--- src/rtl/gDefine.sv ---
// rtl/gDefine.sv - shared vector types and writeback source indices
`ifndef VEC_WIDTH
`define VEC_WIDTH 8
`endif

package gDefine;
    localparam int LANE_W = 32;

    typedef logic [`VEC_WIDTH*LANE_W-1:0] Vector_t;
    typedef logic [`VEC_WIDTH-1:0]        Mask_t;

    localparam int NUM_WB_SRC = 3;

    typedef enum logic [1:0] {
        WB_ALU = 2'd0,
        WB_LSU = 2'd1,
        WB_TEX = 2'd2
    } wb_src_e;
endpackage

--- src/rtl/rr_arbiter.sv ---
// rtl/rr_arbiter.sv - round-robin grant with pointer advancing past the winner
module rr_arbiter #(
    parameter int N  = 3,
    parameter int PW = (N > 1) ? $clog2(N) : 1
) (
    input  logic          clk,
    input  logic          rst,
    input  logic [N-1:0]  req,
    output logic [N-1:0]  gnt,
    output logic [PW-1:0] gnt_idx
);
    localparam logic [PW-1:0] LAST  = PW'(N - 1);
    localparam logic [PW:0]   NSIZE = (PW + 1)'(N);

    logic [PW-1:0] ptr;
    logic [PW:0]   sum;
    logic          found;

    // Scan upward from ptr, wrapping at N; the first valid requester wins.
    always_comb begin
        gnt     = '0;
        gnt_idx = '0;
        found   = 1'b0;
        sum     = '0;
        for (int k = 0; k < N; k++) begin
            sum = {1'b0, ptr} + (PW + 1)'(k);
            if (sum >= NSIZE) begin
                sum = sum - NSIZE;
            end
            if (!found && !rst && req[sum[PW-1:0]]) begin
                gnt[sum[PW-1:0]] = 1'b1;
                gnt_idx          = sum[PW-1:0];
                found            = 1'b1;
            end
        end
    end

    always_ff @(posedge clk) begin
        if (rst) begin
            ptr <= '0;
        end else if (found) begin
            ptr <= (gnt_idx == LAST) ? '0 : gnt_idx + 1'b1;
        end
    end
endmodule

--- src/rtl/rf_write_arbiter.sv ---
// rtl/rf_write_arbiter.sv - arbitrated issue stage for the vector RF write port
module rf_write_arbiter
    import gDefine::*;
#(
    parameter int NUM_REQ = gDefine::NUM_WB_SRC,
    parameter int SIZE    = 2048,
    parameter int SIZE_L  = $clog2(SIZE)
) (
    input  logic                            clk,
    input  logic                            rst,
    input  logic [NUM_REQ-1:0]              req_valid,
    output logic [NUM_REQ-1:0]              req_ready,
    input  logic [NUM_REQ-1:0][SIZE_L-1:0]  req_addr,
    input  Vector_t [NUM_REQ-1:0]           req_data,
    input  Mask_t [NUM_REQ-1:0]             req_strb,
    output logic [SIZE_L-1:0]               waddr,
    output Vector_t                         din,
    output Mask_t                           strb,
    output logic                            wen,
    input  logic [2:0][SIZE_L-1:0]          rd_addr,
    output logic [2:0]                      rd_hazard
);
    localparam int PW = $clog2(NUM_REQ);

    logic [NUM_REQ-1:0] gnt;
    logic [PW-1:0]      gnt_idx;
    logic               wen_q;

    rr_arbiter #(.N(NUM_REQ), .PW(PW)) u_arb (
        .clk     (clk),
        .rst     (rst),
        .req     (req_valid),
        .gnt     (gnt),
        .gnt_idx (gnt_idx)
    );

    assign req_ready = gnt;

    // A zero-strobe winner is consumed but never raises the RAM enable.
    always_ff @(posedge clk) begin
        if (rst) begin
            wen_q <= 1'b0;
            waddr <= '0;
            din   <= '0;
            strb  <= '0;
        end else if (|gnt) begin
            wen_q <= |req_strb[gnt_idx];
            waddr <= req_addr[gnt_idx];
            din   <= req_data[gnt_idx];
            strb  <= req_strb[gnt_idx];
        end else begin
            wen_q <= 1'b0;
        end
    end

    // The write registered just before reset rises must not reach the RAM.
    assign wen = wen_q & ~rst;

    always_comb begin
        rd_hazard = '0;
        for (int k = 0; k < 3; k++) begin
            rd_hazard[k] = wen & (waddr == rd_addr[k]);
        end
    end
endmodule

--- config.mk ---
export PLATFORM = ihp-sg13g2
export DESIGN_NAME = rf_write_arbiter
export DESIGN_NICKNAME = d
export VERILOG_FILES = /design/src/rtl/gDefine.sv /design/src/rtl/rr_arbiter.sv /design/src/rtl/rf_write_arbiter.sv
export SDC_FILE = /design/constraint.sdc
export NUM_CORES = 1
export LEC_CHECK = 0
export CAP_MARGIN = 30
export CORE_AREA = 22 22 374 377
export CTS_CLUSTER_SIZE = 7
export DETAILED_ROUTE_END_ITERATION = 10
export DIE_AREA = 0 0 396 399
export DONT_BUFFER_PORTS = 1
export MAX_ROUTING_LAYER = Metal4
export PLACE_DENSITY = 0.44
export SYNTH_ARGS = -nofsm -noshare
export SYNTH_HDL_FRONTEND = slang
export SYNTH_SLANG_ARGS = --single-unit
--- constraint.sdc ---
create_clock -name clk -period 1.58 [get_ports clk]
set_input_delay 0.158 -clock clk [delete_from_list [all_inputs] [get_ports clk]]
set_output_delay 0.158 -clock clk [all_outputs]
set_load 0.05 [all_outputs]
Word level (Yosys, flattened, before mapping)
Index checks and enable logic that the tools add are counted.
W data, S select, Z words.
{ "totals": {"romBits": 0, "reg_bits": 278, "memories": 0, "output_inout_bits": 282, "latchBits": 0, "mem_bits_rw": 0, "inputBits": 863, "word_cells": 78} }
{ "classes": {"mux": 31, "n_div": 0, "n_eq_ne": 4, "add_sub_neg": 6, "reduce_logical": 14, "n_mul": 0, "bitwise_logic": 8, "shift": 0, "magnitude_cmp": 10} }
{ "ops": {"columns": ["op", "count"], "rows": [
  ["$bmux W256 S2", 1],
  ["$mux W256", 1],
  ["$eq A11 B11 Y1", 3],
  ["$bmux W11 S2", 1],
  ["$bmux W8 S2", 1],
  ["$mux W2", 7],
  ["$lt A2 B3 Y1 const B", 4],
  ["$mux W11", 1],
  ["$mux W1", 9],
  ["$mux W3", 3],
  ["$logic_and A1 B1 Y1", 8],
  ["$mux W8", 1],
  ["$reduce_or A8 Y1", 1],
  ["$bmux W1 S2", 3],
  ["$demux W1 S2", 3],
  ["$ge A2 B1 Y1 const B", 3],
  ["$ge A3 B2 Y1 const B", 2],
  ["$or A3 B3 Y3", 2],
  ["$sub A2 B2 Y2 const B", 3],
  ["$and A1 B1 Y1", 4],
  ["$add A2 B1 Y3 const B", 1],
  ["$add A2 B2 Y3 const B", 1],
  ["$logic_not A1 Y1", 3],
  ["$reduce_or A3 Y1", 1],
  ["other kinds (5)", 6]
]} }

Logic depth before layout (Yosys ltp)
{ "depth": {"word_depth": 17, "mapped_depth": 12, "mapped_depth_nobuf": 8} }

Cells and area by module
A second synthesis with hierarchy kept.
{ "hier_totals": {"hier_cells": 1664, "area_unflattened_um2": 31474.1} }
{ "modules_own_cells": {"columns": ["mod", "seq_area_each_um2", "cells_each", "n_inst", "area_per_inst_um2"], "rows": [
  ["rf_write_arbiter", 13520.9, 1636, 1, 31129.4],
  ["rr_arbiter", 98.0, 28, 1, 344.7]
]} }

Worst setup path after synthesis
No wires, ideal clock.
{ "synth_path": {"kind": "input port to output port", "start": "input port rst", "end": "output port rd_hazard[0]", "required_ns": 1.422, "arrival_ns": 1.444, "stages": 5, "n_path_buf": 2, "path_slack_ns": -0.022, "path_cell_list": "buf_8 > buf_1 > nor2b_1 > nand4_1 > nor3_1"} }
{ "synth_between": {"elab_chain_cells": 3} }
{ "synth_rtl": {"columns": ["item", "line", "source"], "rows": [
  ["from (decl)", "rf_write_arbiter.sv:10", "input logic rst,"],
  ["$not A1 Y1", "rf_write_arbiter.sv:57", "assign wen = wen_q & ~rst;"],
  ["$and A1 B1 Y1", "rf_write_arbiter.sv:57", null],
  ["via wen", "rf_write_arbiter.sv:19", "output logic wen,"],
  ["$and A1 B1 Y1", "rf_write_arbiter.sv:62", "rd_hazard[k] = wen & (waddr == rd_addr[k]);"],
  ["to (decl)", "rf_write_arbiter.sv:21", "output logic [2:0] rd_hazard"]
]} }
The timed path passes the listed nets, and every way through them passes these cells.

Worst setup path after layout
{ "layout_path": {"start": "register u_arb.ptr[1]", "end": "register din[10]"} }
{ "layout_between": {"elab_chain_cells": 16, "word_cells_on_any_way": 52, "cone_classes": "5 x add/sub; 9 x order compare; 25 x mux; 2 x bitwise; 11 x reduce/logical"} }
{ "layout_rtl": {"columns": ["item", "line", "source"], "rows": [
  ["from (decl)", "rr_arbiter.sv:15", "logic [PW-1:0] ptr;"],
  ["from (signal assigned)", "rr_arbiter.sv:42", "ptr <= (gnt_idx == LAST) ? '0 : gnt_idx + 1'b1;"],
  ["branches (longest 16 deep; another with $add A2 B1 Y3)", null, null],
  ["to (signal assigned)", "rf_write_arbiter.sv:49", "din <= req_data[gnt_idx];"],
  ["to (decl)", "rf_write_arbiter.sv:17", "output Vector_t din,"]
]} }
Several ways; the timed one is not identified. The select of a mux whose other input is x is not followed.
A chain may end at the register's enable or synchronous reset.

==> out/metrics.sh <==
STATUS='finished with violations'
VIOLATIONS='negative hold slack'
FINAL.SETUP_SKEW_NS=0.007551
DIEWIDTH_UM=396
AREA_GROWTH_PCT=20.41
SYNTHESIS.AREA_SQ_UM=31330
GLOBALPLACE.CONGESTION=0.8917
CTS_TREE='done'
ANTENNA_CELLS_INSERTED=0
CRIT_PATH_START_KIND='flop'
PERIOD_MINUS_SLACK_NS=1.479
BUFFER_PORTS.INSERTED=0
FINAL_CELL_AREA_SQ_UM=37730
SYNTH_CELL_TYPES=31
CLOCK_LATENCY_NS=0.28
MAXCAPVIOLCOUNT=0
PRE_CTS_WS_NS=-0.3589
YOSYSWARNINGCOUNT=1
IOS=1145
DR_TOTAL_VIAS=17620
TIGHTESTPINTRANSITION_NS=0.4026
DP_HPWL_MM=119.7
FIN_SETUP_TNS_NS=0
NUMBER_OF_DRC_VIOLATIONS_AFTER_DETAILED_ROUTING=0
DR.PASS1.ITERS=5
DRV_FANOUT=0
GRT_TOTAL_OVFL=0
CTS_ROOT_BUF='buf_16'
CTS.SINK_COUNT=278
RESIDUAL_ANTENNA_VIOLATING_NET_COUNT_AFTER_DETAILED_ROUTING=0
FLOORPLAN.DIE.HEIGHT_UM=399
GRT_FIRST_PASS_WIRELENGTH_MM=182.0
NUM_ROWS=93
TAPCELLCOUNT=0
CLOCKBUFFERDEPTH=3
POWER_DENSITY_nW_PER_UM2=537.7
RSZ0062_AT_GRT='true'
PLACEDINSTANCEAREA_SQ_UM=35310
FINAL-MAX-SLEW-VIOLATION-COUNT=0
INITIAL_UTILIZATION=0.2533
SYNTH_SEQ_AREA_SHARE=0.4347
MIN-DELAY-PATH-CLASS='input pin to flop'
FINAL_LAYOUT_NET_COUNT=3576
DIE-AREA_SQ_UM=158000
SYNTHESIS.INSTANCES=2211
TIMING.FINAL.SETUP_VIOLATIONS=0
PATH_MAX_FANOUT=8
FINAL_MIN_PERIOD_OVER_CLOCK_PERIOD=0.9359
GRT_MAX_DEGREE=284
LAYOUT_COMMONEST_CELL='nor2_1'
SLEW-LIMIT-HEADROOM=0.8394
STATIC_LEAKAGE_POWER_nW=5519
CRITPATHCAPTURETYPE='flop'
ROUTED_WIRE_LENGTH_PER_INSTANCE_UM=50.61
MOSTFREQUENTLAYOUTCELLS='nor2_1, nand2_1, tiehi, a21oi_1, dfrbpq_1'
CLOCK_TREE.HTREE_LEVEL_COUNT=3
WORST-ENDPOINT-ARRIVAL_NS=1.62
PLACED_CELLS=2656
IR_DROP_mV=17.32
GRT_ANTENNA_BEFORE_REPAIR=0
FINALWORSTSETUPSLACK_NS=0.1012
DRT_WL_TOTAL_MM=137.3
POSTSYNTHREGISTERBITS=278
DRT_ITER0_MARKERS=1063
NUMBER_OF_GLOBAL_ROUTE_VIAS_BEFORE_REPAIR=17900
CORE_AREA_SQ_UM=123700
FMAX_MHz=676.2
TRITONCTS.NUM_BUFFERS=49
FINALHOLDVIOLATIONS=4
CRITPATHREQUIREDTIME_NS=1.72
POST_SYNTH.CELL_AREA_AVG_SQ_UM=14.17
GRT_USE_TOTAL=0.1503
WORST_SETUP_HOLD_PATH_CLK_SLEW_NS=0.02
CRITICALPATHCATEGORY='flop to flop'
AVGVIACOUNTPERCELL=6.496
WORST_HOLD_SLACK_NS=-0.01921
FINALNONFILLERCELLS=2712
DRIVE_GT1_FRAC=0.08813
==> metrics by stage <==
step,util,power (mW)
floorplan,-,12.53
global placement,0.2851,13.44
CTS,0.3040,20.40
finish,0.3050,20.29
detailed placement,0.2855,13.45
global route,0.3050,20.97
==> worst max-delay path, cell delays in order, from the launching register on <==
cell,delay (ns)
dfrbpq_2,0.19
nand2b_2,0.09
nand2_2,0.06
a21oi_2,0.12
buf_8,0.13
buf_8,0.08
buf_4,0.12
buf_4,0.13
buf_1,0.07
nor2_1,0.03
or4_1,0.22
a21oi_1,0.08
==> state kept, by name, indices dropped and copies added, names as in the netlist <==
signal / flops
wen_q: 1
din: 256
waddr: 11
u_arb.ptr: 2
strb: 8
==> synth_stat cells <==
master	instances	share of area
a21oi_1	277	0.080
a21oi_2	1	0.00046
a221oi_1	5	0.0023
and2_1	1	0.00029
buf_1	107	0.025
buf_16	2	0.0029
buf_2	47	0.014
buf_4	5	0.0023
buf_8	37	0.028
dfrbpq_1	278	0.43
inv_1	12	0.0021
inv_16	1	0.0011
inv_2	1	0.00023
mux2_1	2	0.0012
nand2_1	282	0.065
nand2_2	2	0.00069
nand2b_1	1	0.00029
nand2b_2	3	0.0014
nand4_1	9	0.0031
nor2_1	815	0.19
nor2_2	2	0.00069
nor2b_1	2	0.00058
nor2b_2	1	0.00041
nor3_1	9	0.0026
nor3_2	2	0.0010
nor4_1	2	0.00069
o21ai_1	3	0.00087
or2_1	1	0.00029
or4_1	267	0.12
tiehi	1	0.00023
xnor2_1	33	0.015
==> final timing paths <==
path                            slack [ns]  cells past startpoint               endpoint                      start
worst min register to register        0.30                      2   din[18]$_SDFFE_PP0P_       din[18]$_SDFFE_PP0P_
worst max register to register        0.10                     11   din[10]$_SDFFE_PP0P_  u_arb.ptr[1]$_SDFFE_PP0P_
worst max-delay path                  0.10                     11   din[10]$_SDFFE_PP0P_  u_arb.ptr[1]$_SDFFE_PP0P_
worst min-delay path                 -0.02                      1  din[176]$_SDFFE_PP0P_                        rst
==> layer usage <==
metal | vias up | GRT usage | wire, um
Metal5 | - | - | 0
Metal4 | 0 | 0.004944 | 5215
Metal2 | 8610 | 0.2583 | 68960
Metal3 | 661 | 0.1799 | 63090
Metal1 | 8347 | - | -
==> power breakdown <==
| part | switching [mW] | total (mW) | internal (mW) |
|---|---|---|---|
| Sequential | 1.16 | 11.3 | 10.2 |
| Combinational | 1.17 | 2.09 | 0.916 |
| Clock | 2.36 | 6.88 | 4.51 |
==> final cells by class <==
cell class | instances | area (sq um)
Inverter | 14 | 107.1
Tie cell | 278 | 2018
Clock buffer | 49 | 2223
Clock inverter | 1 | 7.258
Sequential cell | 278 | 13630
Fill cell | 8389 | 85960
Timing Repair Buffer | 372 | 4338
Multi-Input combinational cell | 1720 | 15410
==> cell families (layout without fill, tap and decap cells) <==
logic type | Yosys count | count (layout) | share of synthesized area
simple gates | 1399 | 1399 | 0.3899
compound gates | 286 | 286 | 0.08385
flops | 278 | 278 | 0.4347
buf+inv | 212 | 436 | 0.07488
xor+xnor | 33 | 33 | 0.01529
mux | 2 | 2 | 0.001158
other cells | 1 | 278 | 0.0002316
==> timing repair <==
| item | 4_1_cts | 5_1_grt |
|---|---|---|
| endpoints found under the hold margin | 1 | 0 |
| endpoints found under the setup margin | 53 | 78 |
| pin swaps | 4 | 11 |
| setup buffers | 0 | 6 |
| hold buffers | 2 | 0 |
| gates resized for setup | 11 | 17 |
Note: power is estimated with default switching activity, not from simulation.
